$ cat config.mk
export PLATFORM = asap7
export DESIGN_NAME = lcd_cmd_arbiter_flat
export DESIGN_NICKNAME = d
export VERILOG_FILES = /design/src/rtl/lcd_cmd_arbiter_if.sv /design/src/rtl/lcd_cmd_arbiter.sv /design/src/flat_wrapper.sv
export SDC_FILE = /design/constraint.sdc
export NUM_CORES = 1
export LEC_CHECK = 0
export ABC_AREA = 1
export BUFFER_PORTS_ARGS = -buffer_cell BUFx2_ASAP7_75t_R
export CAP_MARGIN = 20
export CORE_MARGIN = 1.5
export CORE_UTILIZATION = 40
export CORNER = BC
export CTS_BUF_LIST = BUFx4_ASAP7_75t_R
export CTS_CLUSTER_SIZE = 12
export DETAILED_ROUTE_END_ITERATION = 10
export GPL_ROUTABILITY_DRIVEN = 1
export GPL_TIMING_DRIVEN = 0
export SLEW_MARGIN = 20
export SYNTH_ARGS = -nofsm -noshare
export SYNTH_HDL_FRONTEND = slang
export SYNTH_SLANG_ARGS = --single-unit
$ cat constraint.sdc
# times in ps, capacitances in fF
create_clock -name i_clk_20mhz -period 300 [get_ports i_clk_20mhz]
set_input_delay 60 -clock i_clk_20mhz [delete_from_list [all_inputs] [get_ports i_clk_20mhz]]
set_output_delay 60 -clock i_clk_20mhz [all_outputs]
set_load 5 [all_outputs]
$ cat src/rtl/lcd_cmd_arbiter_if.sv
// Command-port bundle between the two text requesters, the arbiter and the LCD driver.
// The arbiter connects through the slave modport; the requester/driver side uses master.
interface lcd_cmd_arbiter_if;
  logic [1:0] i_req;
  logic [1:0] i_wr_clear;
  logic [1:0] i_wr_line1;
  logic [1:0] i_wr_line2;
  logic       i_lcd_command_ready;
  logic [1:0] o_gnt;
  logic [1:0] o_cmd_ready;
  logic       o_lcd_wr_clear_display;
  logic       o_lcd_wr_text_line1;
  logic       o_lcd_wr_text_line2;
  logic       o_text_sel;
  logic       o_lcd_fault;
  logic       o_arb_idle;

  modport slave (
    input  i_req, i_wr_clear, i_wr_line1, i_wr_line2, i_lcd_command_ready,
    output o_gnt, o_cmd_ready, o_lcd_wr_clear_display, o_lcd_wr_text_line1,
           o_lcd_wr_text_line2, o_text_sel, o_lcd_fault, o_arb_idle
  );

  modport master (
    output i_req, i_wr_clear, i_wr_line1, i_wr_line2, i_lcd_command_ready,
    input  o_gnt, o_cmd_ready, o_lcd_wr_clear_display, o_lcd_wr_text_line1,
           o_lcd_wr_text_line2, o_text_sel, o_lcd_fault, o_arb_idle
  );
endinterface

$ cat src/rtl/lcd_cmd_arbiter.sv
// Round-robin, frame-granular arbiter sharing one LCD driver command port between two
// text requesters, with a busy watchdog that revokes a stalled grant and flags a sticky fault.
module lcd_cmd_arbiter #(
  parameter int unsigned parm_fast_simulation = 0,
  parameter int unsigned parm_busy_limit      = 250000
) (
  input  logic              i_clk_20mhz,
  input  logic              i_rst_20mhz,
  input  logic              i_ce_2_5mhz,
  lcd_cmd_arbiter_if.slave  io_bus
);
  localparam int unsigned WDOG_W = 24;
  localparam int unsigned LIMIT  = (parm_fast_simulation != 0) ? 2500 : parm_busy_limit;
  localparam logic [WDOG_W-1:0] LIMIT_M1  = WDOG_W'(LIMIT - 1);
  localparam logic [WDOG_W-1:0] LIMIT_SAT = WDOG_W'(LIMIT);

  typedef enum logic [1:0] {
    ST_ARB_IDLE  = 2'd0,
    ST_ARB_GNT0  = 2'd1,
    ST_ARB_GNT1  = 2'd2,
    ST_ARB_DRAIN = 2'd3
  } state_t;

  state_t            r_state;
  state_t            w_state_nxt;
  logic              r_ptr, w_ptr_nxt;
  logic              r_text_sel, w_text_sel_nxt;
  logic              r_fault, w_fault_nxt;
  logic [WDOG_W-1:0] r_wdog, w_wdog_nxt;
  logic [1:0]        r_gnt;
  logic              w_win;
  logic              w_owner;
  logic              w_busy_st;
  logic              w_limit_hit;

  // State and bookkeeping registers; everything advances only on ce ticks via the next-state logic
  always_ff @(posedge i_clk_20mhz or posedge i_rst_20mhz) begin
    if (i_rst_20mhz) begin
      r_state    <= ST_ARB_IDLE;
      r_ptr      <= 1'b0;
      r_text_sel <= 1'b0;
      r_fault    <= 1'b0;
      r_wdog     <= '0;
      r_gnt      <= 2'b00;
    end else begin
      r_state    <= w_state_nxt;
      r_ptr      <= w_ptr_nxt;
      r_text_sel <= w_text_sel_nxt;
      r_fault    <= w_fault_nxt;
      r_wdog     <= w_wdog_nxt;
      r_gnt      <= {w_state_nxt == ST_ARB_GNT1, w_state_nxt == ST_ARB_GNT0};
    end
  end

  // Next-state, round-robin pointer and watchdog
  always_comb begin
    w_state_nxt    = r_state;
    w_ptr_nxt      = r_ptr;
    w_text_sel_nxt = r_text_sel;
    w_fault_nxt    = r_fault;
    w_wdog_nxt     = r_wdog;
    w_win          = 1'b0;
    w_owner        = (r_state == ST_ARB_GNT1);
    w_busy_st      = (r_state != ST_ARB_IDLE);
    w_limit_hit    = w_busy_st && !io_bus.i_lcd_command_ready && (r_wdog == LIMIT_M1);

    if (i_ce_2_5mhz) begin
      case (r_state)
        ST_ARB_IDLE: begin
          if (io_bus.i_lcd_command_ready && (io_bus.i_req != 2'b00)) begin
            w_win          = io_bus.i_req[r_ptr] ? r_ptr : ~r_ptr;
            w_state_nxt    = w_win ? ST_ARB_GNT1 : ST_ARB_GNT0;
            w_ptr_nxt      = ~w_win;
            w_text_sel_nxt = w_win;
          end
        end
        ST_ARB_GNT0, ST_ARB_GNT1: begin
          if (w_limit_hit || !io_bus.i_req[w_owner]) w_state_nxt = ST_ARB_DRAIN;
        end
        ST_ARB_DRAIN: begin
          if (io_bus.i_lcd_command_ready || w_limit_hit) w_state_nxt = ST_ARB_IDLE;
        end
        default: w_state_nxt = ST_ARB_IDLE;
      endcase

      if (w_limit_hit) w_fault_nxt = 1'b1;

      if ((w_state_nxt != r_state) || io_bus.i_lcd_command_ready) begin
        w_wdog_nxt = '0;
      end else if (w_busy_st && (r_wdog != LIMIT_SAT)) begin
        w_wdog_nxt = r_wdog + WDOG_W'(1);
      end
    end
  end

  // Owner-only routing; r_gnt is all-zero outside GNTn so nothing leaks in IDLE or DRAIN
  assign io_bus.o_gnt                  = r_gnt;
  assign io_bus.o_cmd_ready            = r_gnt & {2{io_bus.i_lcd_command_ready}};
  assign io_bus.o_lcd_wr_clear_display = |(r_gnt & io_bus.i_wr_clear);
  assign io_bus.o_lcd_wr_text_line1    = |(r_gnt & io_bus.i_wr_line1);
  assign io_bus.o_lcd_wr_text_line2    = |(r_gnt & io_bus.i_wr_line2);
  assign io_bus.o_text_sel             = r_text_sel;
  assign io_bus.o_lcd_fault            = r_fault;
  assign io_bus.o_arb_idle             = (r_state == ST_ARB_IDLE);
endmodule

$ cat src/flat_wrapper.sv
// flat-port wrapper written by rule: the top's interface ports become plain ports
module lcd_cmd_arbiter_flat 
#(
  parameter int unsigned parm_fast_simulation = 0,
  parameter int unsigned parm_busy_limit      = 250000
)
  (i_clk_20mhz, i_rst_20mhz, i_ce_2_5mhz, io_bus_i_req, io_bus_i_wr_clear, io_bus_i_wr_line1, io_bus_i_wr_line2, io_bus_i_lcd_command_ready, io_bus_o_gnt, io_bus_o_cmd_ready, io_bus_o_lcd_wr_clear_display, io_bus_o_lcd_wr_text_line1, io_bus_o_lcd_wr_text_line2, io_bus_o_text_sel, io_bus_o_lcd_fault, io_bus_o_arb_idle);
  lcd_cmd_arbiter_if io_bus_i ();
  input  logic i_clk_20mhz;
  input  logic i_rst_20mhz;
  input  logic i_ce_2_5mhz;
  input wire logic [$bits(io_bus_i.i_req)-1:0] io_bus_i_req;
  input wire logic [$bits(io_bus_i.i_wr_clear)-1:0] io_bus_i_wr_clear;
  input wire logic [$bits(io_bus_i.i_wr_line1)-1:0] io_bus_i_wr_line1;
  input wire logic [$bits(io_bus_i.i_wr_line2)-1:0] io_bus_i_wr_line2;
  input wire logic [$bits(io_bus_i.i_lcd_command_ready)-1:0] io_bus_i_lcd_command_ready;
  output wire logic [$bits(io_bus_i.o_gnt)-1:0] io_bus_o_gnt;
  output wire logic [$bits(io_bus_i.o_cmd_ready)-1:0] io_bus_o_cmd_ready;
  output wire logic [$bits(io_bus_i.o_lcd_wr_clear_display)-1:0] io_bus_o_lcd_wr_clear_display;
  output wire logic [$bits(io_bus_i.o_lcd_wr_text_line1)-1:0] io_bus_o_lcd_wr_text_line1;
  output wire logic [$bits(io_bus_i.o_lcd_wr_text_line2)-1:0] io_bus_o_lcd_wr_text_line2;
  output wire logic [$bits(io_bus_i.o_text_sel)-1:0] io_bus_o_text_sel;
  output wire logic [$bits(io_bus_i.o_lcd_fault)-1:0] io_bus_o_lcd_fault;
  output wire logic [$bits(io_bus_i.o_arb_idle)-1:0] io_bus_o_arb_idle;
  assign io_bus_i.i_req = io_bus_i_req;
  assign io_bus_i.i_wr_clear = io_bus_i_wr_clear;
  assign io_bus_i.i_wr_line1 = io_bus_i_wr_line1;
  assign io_bus_i.i_wr_line2 = io_bus_i_wr_line2;
  assign io_bus_i.i_lcd_command_ready = io_bus_i_lcd_command_ready;
  assign io_bus_o_gnt = io_bus_i.o_gnt;
  assign io_bus_o_cmd_ready = io_bus_i.o_cmd_ready;
  assign io_bus_o_lcd_wr_clear_display = io_bus_i.o_lcd_wr_clear_display;
  assign io_bus_o_lcd_wr_text_line1 = io_bus_i.o_lcd_wr_text_line1;
  assign io_bus_o_lcd_wr_text_line2 = io_bus_i.o_lcd_wr_text_line2;
  assign io_bus_o_text_sel = io_bus_i.o_text_sel;
  assign io_bus_o_lcd_fault = io_bus_i.o_lcd_fault;
  assign io_bus_o_arb_idle = io_bus_i.o_arb_idle;
  lcd_cmd_arbiter #(.parm_fast_simulation(parm_fast_simulation), .parm_busy_limit(parm_busy_limit)) u_core (.i_clk_20mhz(i_clk_20mhz), .i_rst_20mhz(i_rst_20mhz), .i_ce_2_5mhz(i_ce_2_5mhz), .io_bus(io_bus_i));
endmodule
==> results.md, run 1 <==
Route:
- The detailed router finished its first iteration with 19 violations.
- The first detailed-routing pass took 2 iterations.
- The M2 layer wirelength in the final routing is 311 um.
- The total routed wirelength is 724 um.
- The residual DRC count is 0.
- The wire length on M3 is 369 um.
- The highest routed metal layer is M5.
- The via total after detailed routing is around 2700.
- The routed design uses 28 um of M4 wire.
- In this run the remaining antenna-violating nets after routing total 0.
- Dividing the detail-routed wire length by the instance count gives approximately 1.6 um.
- The via density per instance is 5.762.

Pwr:
- Power spread over the standard cell area amounts to 12590 nW/um^2.
- The static leakage is 0.02537 uW.
- VDD sags by at most 5343 uV.

Global route:
- The aggregate global routing overflow is 0.
- The number of global-route vias before repair was between 2000 and 3000.
- The first global-routing pass estimated approximately 1.2 mm of wire.
- The all-layer global routing usage is about 5.4%.
- Entering global routing, the biggest net connects 32 pins.

STA:
- Adding up every negative setup slack in the final design gives 0 ps.
- The final hold slack is 37.88 ps.
- The count of final setup violators is 0.
- At the pin with the least slew margin, the transition time is about 210 ps.
- The clock arrives with 2.712 ps of skew.
- In this run the tightest slew margin relative to its limit is 34.72%.
- Setup repair after global routing left no endpoint under its margin.
- After layout, the worst setup slack is 16.66 ps.
- The number of hold-slack violations in the final timing report is 0.
- The clock period minus final worst setup slack is 283.3 ps.
- In the finished design, the share of the clock period the worst path needs comes to 94.45%.
- The number of slew-limit violations in the final report was 0.
- For this run, the top clock speed supported by timing is 3529 MHz.

Layout:
- In the final layout, the share of cells above drive strength 1 is 24.74%.
- The library cell used most frequently in the layout, excluding fill and tap cells, is NAND2x1.
- Leaving out fill and tap cells, the most frequent cells in the layout are 76 x NAND2x1, 54 x NOR2x1, 40 x INVx1, 31 x DFFASRHQNx1, 31 x TIEHIx1.
- The final layout contains 404 nets.
- 0 antenna diodes ended up in the layout.
- With fillers left out, the area of the finished cells amounts to approximately 47 um^2.
- Compared with the post-synthesis result, the final layout area differs by 13.71%.

Clock tree:
- The number of gates resized after CTS was 0.
- CTS placed an instance of BUFx4 at the clock tree root.
- In this run the deepest clock path goes through 2 buffers.
- The number of buffers created by CTS is 5.
- The H-tree generated during clock tree synthesis spans 2 levels.
- For this design, the CTS-stage hold fixing added 0 buffers.
- The clock slew seen by the registers of the worst setup and hold paths is between 15 and 20 ps.
- The clock sink count is 31.
- The latest clock arrival within the worst-skew pair is ~40 ps.
- In this run the post-CTS setup repair buffer count came out at 0.
- TritonCTS built the clock tree.

Worst setup path:
- The critical path launch point type is a flop.
- The arrival time at the worst endpoint is approximately 310 ps.
- The endpoint kind of the worst setup timing path is a flop.
- The maximum fanout encountered on the critical timing path is 10.
- The worst path required time is about 330 ps.
- The critical path in this run is classified as reg -> reg.

Yosys:
- The number of warnings issued by yosys is 1.
- The synthesized design contains 31 register bits.
- The share of the synthesized area in the top cell type is 28.62%.
- The fraction of the yosys area taken by sequential cells is approximately 29%.
- After synthesis the cells add up to approximately 40 um^2.
- The average cell area after synthesis is 0.1229 um^2.
- Yosys attributes the largest share of cell area to DFFASRHQNx1 29%, NAND2x1 16%, NOR2x1 12%.
- Of all cell types, the one taking the most synthesized area is DFFASRHQNx1.
- Synthesis handed over a netlist of 334 instances.
- The number of different library cells used by synthesis comes to 27.

Floorplan:
- The floorplan step defined a die boundary enclosing 172.4 um^2.
- The die boundary width is 13.13 um.
- For this configuration, the core starts out at a cell density of 40.70%.
- The area inside the core boundary is 100.9 um^2.
- The die height is 13.13 um.
- In this run the core area contains 37 standard-cell rows.
- The I/O pin count is 22.

Outcome:
- The flow ran to the end, and the final reports show no timing, DRC or antenna violations.

Worst hold path:
- The kind of path behind the tightest hold check is in -> reg.

Place:
- The post-detailed-placement half-perimeter wirelength is 550.1 um.
- Routability-driven placement finished with a final weighted congestion of 0.5026.
- The minimum setup slack after placement is 13.30 ps.
- Summing all placed instances gives a cell area of 46.06 um^2.
- Buffers placed on the I/O ports in this run total 21.

Flow run:
- The count of max-cap constraint violations is 0.
[per-layer routing]
metal / up-vias / track usage (%)
M1: 1099 / -
M2: 1516 / 12.59
M3: 63 / 10.96
M4: 7 / 1.238
M5: 0 / 1.620
M6: 0 / 0
M7: - / 0
[final timing paths]
check                                         startpoint                         to  slack (ps)  cells after the start
max in group asynchronous                    i_rst_20mhz          u_core.r_wdog[22]         198                      2
worst min-delay path                         i_ce_2_5mhz  u_core.io_bus.o_lcd_fault          38                      2
worst min register to register  u_core.io_bus.o_text_sel   u_core.io_bus.o_text_sel          40                      1
worst max-delay path                   u_core.r_state[1]           u_core.r_wdog[2]          17                     12
worst max register to register         u_core.r_state[1]           u_core.r_wdog[2]          17                     12
min in group asynchronous                    i_rst_20mhz               u_core.r_ptr          67                      2
[kinds of logic (layout without fill, tap and decap cells)]
family                 after synthesis  after routing  share of synthesized area [%]
AND/OR/NAND/NOR                    174            174                          41.83
buffers and inverters               62             90                          9.233
AO/OA/AOI/OAI                       49             49                          13.57
flip-flops                          31             31                          28.62
XOR/XNOR                            17             17                          6.641
other                                1             31                         0.1065
[registers in the layout, indices dropped and copies added (netlist names)]
register / count
u_core.io_bus.o_gnt: 2
u_core.io_bus.o_lcd_fault: 1
u_core.io_bus.o_text_sel: 1
u_core.r_ptr: 1
u_core.r_state: 2
u_core.r_wdog: 24
[cell type report]
type,instances,area [um^2]
fill,608,54.19
multi-input combinational,240,25.47
sequential,31,11.75
inverter,49,2.333
tap,74,2.158
timing repair buffer,21,1.531
buffer,13,1.458
tie,31,1.356
clock buffer,5,0.5103
clock inverter,2,0.1166
[power by group]
group,leakage (uW),switching [uW],internal [uW]
clock,0.000446,55.2,42.1
combinational,0.0217,224,115
sequential,0.00318,23.4,128
[metrics by stage]
stage	total power [uW]	utilization (%)	cells
after floorplan	442.4	-	364
after global placement	494.7	45.66	459
after detailed placement	496.0	45.66	459
after CTS	594.6	46.28	466
after global routing	613.9	46.28	466
final	587.6	46.28	466
[cells in the mapped netlist (all sizes together)]
master / number
AND2: 12
AND3: 8
AND4: 4
AND5: 1
AO21: 6
AO22: 3
AOI21: 6
BUF: 13
DFFASRHQN: 31
INV: 49
NAND2: 84
NAND3: 6
NOR2: 56
NOR3: 2
OA21: 3
OAI21: 30
OAI22: 1
OR2: 1
TIEHI: 1
XOR2: 17
[critical path: stages, from the launching register on]
cell	delay (ps)
DFFASRHQNx1	68
NAND2x2	22
NAND2x1	9
NOR2x1	12
NAND2x2	11
OAI21x1	15
AOI21x1	16
NAND3x2	23
NOR2x2	12
AOI21x1	29
BUFx6f	27
NAND2x1	9
NAND2x1	8
Power figures use the tool's default switching activity.
==> inputs of run 2 (changes only) <==
--- a/config.mk
+++ b/config.mk
@@ -16,6 +16,7 @@
 export DETAILED_ROUTE_END_ITERATION = 10
 export GPL_ROUTABILITY_DRIVEN = 1
 export GPL_TIMING_DRIVEN = 0
+export PLACE_DENSITY_LB_ADDON = 0.25
 export SLEW_MARGIN = 20
 export SYNTH_ARGS = -nofsm -noshare
 export SYNTH_HDL_FRONTEND = slang
==> constraint.sdc (replaced) <==
# times in ps, capacitances in fF
create_clock -name i_clk_20mhz -period 300 [get_ports i_clk_20mhz]
set_input_delay 60 -clock i_clk_20mhz [delete_from_list [all_inputs] [get_ports i_clk_20mhz]]
set_output_delay 60 -clock i_clk_20mhz [all_outputs]
set_load 10 [all_outputs]
==> results.md, run 2 (same netlist as run 1, synthesis figures left out) <==
Layout:
- The most flop-heavy register is u_core.r_wdog.
- The area overhead of the layout relative to synthesis is 13.96%.
- The post-layout instance count excluding filler cells is 467.
- 0 antenna diodes ended up in the layout.
- The final layout contains between 400 and 500 nets.
- The layout cell share with drive strength beyond 1 is between 20% and 30%.
- The library cell used most frequently in the layout, excluding fill and tap cells, is NAND2x1.
- The filler cells instantiated in the layout total between 500 and 600.
- Leaving out fill and tap cells, the most frequent cells in the layout are 76 x NAND2x1, 54 x NOR2x1, 40 x INVx1, 31 x DFFASRHQNx1, 31 x TIEHIx1.
- The end-of-flow core utilization is 46.38%.
- After routing the design area is 46.79 um^2.
- The register with the most flip-flops in the layout has 24 of them.

Worst setup path:
- The cell type of the slowest stage on the worst timing path is DFFASRHQNx1.
- In this run the worst path has a maximum fanout of 10.
- The number of buffers and inverters on the critical path is 1.
- STA classifies the critical path startpoint as a flop.
- The kind of cell with the highest combined delay along the critical path is simple AND/OR/NAND/NOR gates.
- The category of the most critical setup path is reg -> reg.
- In this design, the stage delay of the slowest critical-path cell is 68 ps.
- The most frequent cell on the critical path is NAND2x1.
- Walking the worst path, the cells encountered are NAND2x2, NAND2x1, NOR2x1, NAND2x2, OAI21x1, AOI21x1, NAND3x2, NOR2x2, AOI21x1, BUFx6f, NAND2x1, NAND2x1.
- The worst setup path is captured at a flop.
- The worst path required time is 327 ps.
- The arrival time at the worst endpoint is about 310 ps.

Floorplan:
- In this run the count of I/O pins placed on the die edge is 22.
- The die footprint is roughly 170 um^2.
- The die height is 13.13 um.
- In this run the horizontal extent of the chip is 13.13 um.
- The area inside the core boundary is ~100 um^2.
- The count of standard-cell rows is 37.
- Once the floorplan was initialized, standard cells occupied 40.70% of the core.

Place:
- Routability-driven placement finished with a final weighted congestion of around 0.51.
- The total placed cells including tap cells is 459.
- The count of buffers added on input and output ports is 21.
- The cell area after placement is 46.06 um^2.
- After legalization and detailed placement, the total HPWL measured between 500 and 600 um.

Outcome:
- The run finished with clean final reports.

STA:
- At the pin with the least slew margin, the transition time is 208.3 ps.
- The number of hold-slack violations in the final timing report was 0.
- The clock period minus final worst setup slack is ~280 ps.
- In this run the tightest slew margin relative to its limit is between 30% and 40%.
- Between clock sinks in the finished design, the worst skew comes to 3.151 ps.
- Setup violations remaining at the end of the flow were counted as 0.
- Setup repair after global routing left no endpoint under its margin.
- The fmax is 3543 MHz.
- The number of slew-limit violations in the final report was 0.
- Summed over all failing endpoints, the final setup total negative slack is 0 ps.
- The final worst-path cycle share is a little over nine tenths.

Clock tree:
- For the worst-skew pair, the clock arrives at the later sink with an insertion delay of 42 ps.
- Clock-pin slew was measured on the worst setup and hold paths at 16 ps.
- The number of setup buffers added after CTS is 0.
- The clock passes through at most 2 buffers.
- In this run the number of H-tree levels came out at 2.
- The number of buffers created by CTS is 5.
- Clock tree synthesis selected as its root buffer the cell BUFx4.
- TritonCTS built the clock tree.
- After clock tree synthesis, the flow added hold-fix buffers numbering 0.
- Once the clock tree was built, the resizer swapped 0 gates to a different size.
- The clock sink count is 31.

Route:
- The via total after detailed routing is 2601.
- For this block, the initial DRC count from the detailed router was 48.
- The number of iterations in the first detailed-routing pass is 3.
- The count of nets left with antenna violations once routing finished came out at 0.
- The wire length on M3 is 354 um.
- In the routed layout, each cell is associated on average with a via count of 5.570.
- The post-detailed-route wirelength per cell is roughly 1.5 um.
- Summed over all nets, wire length on M4 after detailed routing comes to 28 um.
- After detailed routing, the wire length on M2 is 326 um.
- The residual DRC count is 0.
- The total routed wirelength is 719 um.

Worst hold path:
- The min-delay analysis places its worst path in the category in -> reg.

Pwr:
- In this run the power density over the cells is 13530 nW/um^2.
- The static leakage is 0.02544 uW.
- The peak ir drop on the vdd network is approximately 6500 uV.

Global route:
- Entering global routing, the biggest net connects 32 pins.
- The aggregate global routing overflow is 0.
- Global routing consumed, over all layers together, 5.340% of the routing resources.
- The number of global-route vias before repair is 2492.
- The first-pass GRT wire length is 1.226 mm.

Flow run:
- Across the run, the number of max-cap violations was 0.
[run 2: layout make-up]
class | instances | area [um^2] | share of cell area (%)
plain buffers | 13 | 1.458 | 3.116
clock buffers | 6 | 0.6124 | 1.309
clock inverters | 2 | 0.1166 | 0.2493
inverters | 49 | 2.333 | 4.986
multi-input cells | 240 | 25.47 | 54.44
flip-flops and latches | 31 | 11.75 | 25.12
well taps | 74 | 2.158 | 4.612
tie cells | 31 | 1.356 | 2.898
repair buffers | 21 | 1.531 | 3.272
[run 2: report_power, final]
group	switching, uW	internal [uW]	leakage (uW)
clock network	57.5	49.9	0.000522
logic	259	115	0.0217
registers	23.5	128	0.00318
[run 2: final timing paths]
| check | from | end | slack, ps | cells past startpoint |
|---|---|---|---|---|
| max | u_core.r_state[1] | u_core.r_wdog[2] | 18 | 12 |
| min | i_ce_2_5mhz | u_core.io_bus.o_lcd_fault | 38 | 2 |
| max reg2reg | u_core.r_state[1] | u_core.r_wdog[2] | 18 | 12 |
| min reg2reg | u_core.io_bus.o_text_sel | u_core.io_bus.o_text_sel | 40 | 1 |
| max in group asynchronous | i_rst_20mhz | u_core.r_wdog[15] | 199 | 2 |
| min in group asynchronous | i_rst_20mhz | u_core.io_bus.o_gnt[1] | 70 | 2 |
[run 2: per-stage QoR]
step                      setup WS (ps)  hold WS, ps  power [uW]
after floorplan                   41.79        38.15       478.6
after global placement            13.95        39.47       530.9
after detailed placement          13.85        40.01       532.2
after CTS                         17.18        37.74       640.1
after global routing              5.275        37.79       658.1
final                             17.74        38.47       633.0
[run 2: layer usage]
layer / GRT usage, % / part of all wire [%] / vias to the layer above
M1: - / - / 1099
M2: 13.12 / 45 / 1431
M3: 10.46 / 49 / 66
M4: 1.148 / 3.9 / 5
M5: 1.157 / 1.4 / 0
M6: 0 / 0 / 0
M7: 0 / 0 / -
==> inputs of run 3 (changes only) <==
--- a/config.mk
+++ b/config.mk
@@ -11,11 +11,12 @@
 export CORE_MARGIN = 1.5
 export CORE_UTILIZATION = 40
 export CORNER = BC
-export CTS_BUF_LIST = BUFx4_ASAP7_75t_R
+export CTS_BUF_LIST = BUFx16f_ASAP7_75t_R
 export CTS_CLUSTER_SIZE = 12
 export DETAILED_ROUTE_END_ITERATION = 10
 export GPL_ROUTABILITY_DRIVEN = 1
 export GPL_TIMING_DRIVEN = 0
+export MAX_ROUTING_LAYER = M5
 export PLACE_DENSITY_LB_ADDON = 0.25
 export SLEW_MARGIN = 20
 export SYNTH_ARGS = -nofsm -noshare
==> results.md, run 3 (same netlist as run 1, synthesis figures left out) <==
Outcome:
- The flow ran to the end, and the final reports show no timing, DRC or antenna violations.

Floorplan:
- The total area inside the core boundary comes to 100.9 um^2.
- The floorplan has 37 rows.
- The die boundary width is 13.13 um.
- The initial cell density of the core is 40.70%.
- The die covers 172.4 um^2.
- In this run the vertical extent of the chip is ~13 um.
- The I/O pin count is 22.

Pwr:
- The clock network burns 30.2% of the power.
- The net switching power is 356.2 uW.
- Cell internal power was estimated by the tool at 398.7 uW.
- The relative contribution of combinational cells to total power is between 40 and 50%.
- The static leakage is ~0.027 uW.
- The power density over the cells is 15790 nW/um^2.
- The sequential group share of total power is 20.3%.
- VDD sags by at most 7041 uV.
- The share of total power consumed by net switching is a little under half.

Place:
- The total placed cells including tap cells is between 400 and 500.
- Detailed placement finished with a half-perimeter wire length of 548.4 um.
- The count of buffers from port buffering is 21.
- The global placer's final weighted congestion is 0.5559.

Clock tree:
- The hold buffer count at CTS is 0.
- The count of cells resized by post-cts repair is 0.
- The number of setup buffers added after CTS is 0.
- The H-tree depth is 2.
- CTS placed an instance of BUFx16f at the clock tree root.
- The latest clock arrival within the worst-skew pair is 32 ps.
- Clock-pin slew was measured on the worst setup and hold paths at 8 ps.
- TritonCTS built the clock tree.
- The maximum root-to-sink buffer count is 2.
- The clock sink count is 31.
- The number of buffers created by CTS is 5.

STA:
- The worst clock skew on the final layout is 2.848 ps.
- The number of slew-limit violations in the final report is 0.
- The fmax is roughly 3600 MHz.
- The worst path uses 93.87% of the clock period.
- The headroom to the max-slew limit is 35.92%.
- Setup repair after global routing left no endpoint under its margin.
- The clock period minus final worst setup slack is 281.6 ps.
- In the final timing run, aggregate negative setup slack is 0 ps.
- Setup violations remaining at the end of the flow were counted as 0.
- The slew at the pin closest to its max-slew limit is 205.1 ps.
- The number of hold-slack violations in the final timing report is 0.

Global route:
- The all-layer global routing usage is 6.955%.
- The number of global-route vias before repair is ~2500.
- The aggregate global routing overflow is 0.
- The first-pass GRT wire length is 1.227 mm.
- Entering global routing, the biggest net connects 32 pins.

Worst hold path:
- The kind of path behind the tightest hold check is reg -> reg.

Layout:
- The post-layout instance count excluding filler cells is 467.
- The library cell used most frequently in the layout, excluding fill and tap cells, is NAND2x1.
- Compared with the post-synthesis result, the final layout area differs by 16.48%.
- The register with the most flip-flops in the layout has 24 of them.
- The repair_antennas step left the layout with diodes totalling 0.
- Counting flops per register, the top entry is u_core.r_wdog.
- In the layout the commonest cells are 76 x NAND2x1, 54 x NOR2x1, 41 x INVx1, 31 x DFFASRHQNx1, 31 x TIEHIx1.
- The layout cell share with drive strength beyond 1 is 24.68%.
- After the last flow step, the layout net total stands at 404.

Route:
- The via density per instance is 5.570.
- The detail route stage leaves a number of antenna-violating nets equal to 0.
- The detailed router's first-iteration violation count is 45.
- The number of iterations in the first detailed-routing pass is 2.
- The detailed router placed 2601 vias in this run.
- After detailed routing, the average wire length per cell comes to 1.540 um.
- In the routed design, unresolved DRC markers number 0.
- The total routed wirelength is between 700 and 800 um.

Worst setup path:
- Traced cell by cell, the critical path runs through NAND2x2, NAND2x1, NOR2x1, NAND2x2, OAI21x1, AOI21x1, NAND3x2, NOR2x2, AOI21x1, BUFx6f, NAND2x1, NAND2x1.
- The most frequent cell on the critical path is NAND2x1.
- The arrival time at the worst endpoint is 298 ps.
- Of all nets on the critical path, the largest fanout is 10.
- The cell type of the slowest stage on the worst timing path is DFFASRHQNx1.
- In this design, the stage delay of the slowest critical-path cell is 66 ps.
- Together, buffers and inverters on the worst path number 1.
- The kind of cell with the highest combined delay on the critical path is simple AND/OR/NAND/NOR gates.
- The endpoint kind of the worst setup timing path is a flop.
- At the worst endpoint, the required time is 317 ps.
- The critical path launch point type is a flop.
- By startpoint and endpoint, the worst setup path is classified as reg -> reg.

Flow run:
- The tool flagged a number of max-cap violations equal to 0.
[run 3: cell count changes in the layout (fill, tap and decap cells not counted)]
cell     previous run  this run
BUFx4               6         0
INVx1              40        41
BUFx16f             0         5
[run 3: final timing paths]
path / startpoint / end / slack (ps) / cells past startpoint
worst max-delay path: u_core.r_state[1] / u_core.r_wdog[2] / 18 / 12
worst min-delay path: u_core.io_bus.o_text_sel / u_core.io_bus.o_text_sel / 40 / 1
worst max register to register: u_core.r_state[1] / u_core.r_wdog[2] / 18 / 12
worst min register to register: u_core.io_bus.o_text_sel / u_core.io_bus.o_text_sel / 40 / 1
max in group asynchronous: i_rst_20mhz / u_core.r_wdog[15] / 188 / 2
min in group asynchronous: i_rst_20mhz / u_core.r_wdog[5] / 82 / 2
[run 3: cell type report]
type	instances	area, um^2
Tie cell	31	1.356
Timing Repair Buffer	21	1.531
Tap cell	74	2.158
Clock inverter	3	0.1604
Sequential cell	31	11.75
Buffer	13	1.458
Clock buffer	5	1.604
Multi-Input combinational cell	240	25.47
Fill cell	566	53.06
Inverter	49	2.333
[run 3: metrics by stage]
stage	power, uW	setup slack (ps)	cell area (um^2)	hold slack (ps)	utilization [%]
after floorplan	478.6	41.79	42.37	38.15	-
after global placement	530.9	13.84	46.06	39.48	45.66
after detailed placement	532.2	13.72	46.06	40.02	45.66
after CTS	761.8	18.73	47.82	40.25	47.41
after global routing	781.3	7.493	47.82	41.22	47.41
final	754.9	18.40	47.82	39.56	47.41
[run 3: power by group through the flow]
stage | logic [uW] | registers [uW] | clock network, uW
2_1_floorplan | 326 | 153 | 0
3_3_place_gp | 376 | 155 | 0
3_5_place_dp | 377 | 155 | 0
4_1_cts | 378 | 153 | 230
5_1_grt | 391 | 155 | 236
6_report | 374 | 153 | 228
[run 3: metal layers]
metal | GRT usage, % | share of wire [%] | vias to the layer above | routed length, um
M3 | 10.39 | 49 | 50 | 353
M1 | - | - | 1099 | -
M4 | 1.148 | 3.3 | 7 | 24
M5 | 1.180 | 1.4 | 0 | 10
M7 | - | 0 | - | 0
M2 | 13.22 | 46 | 1445 | 331
M6 | - | 0 | 0 | 0
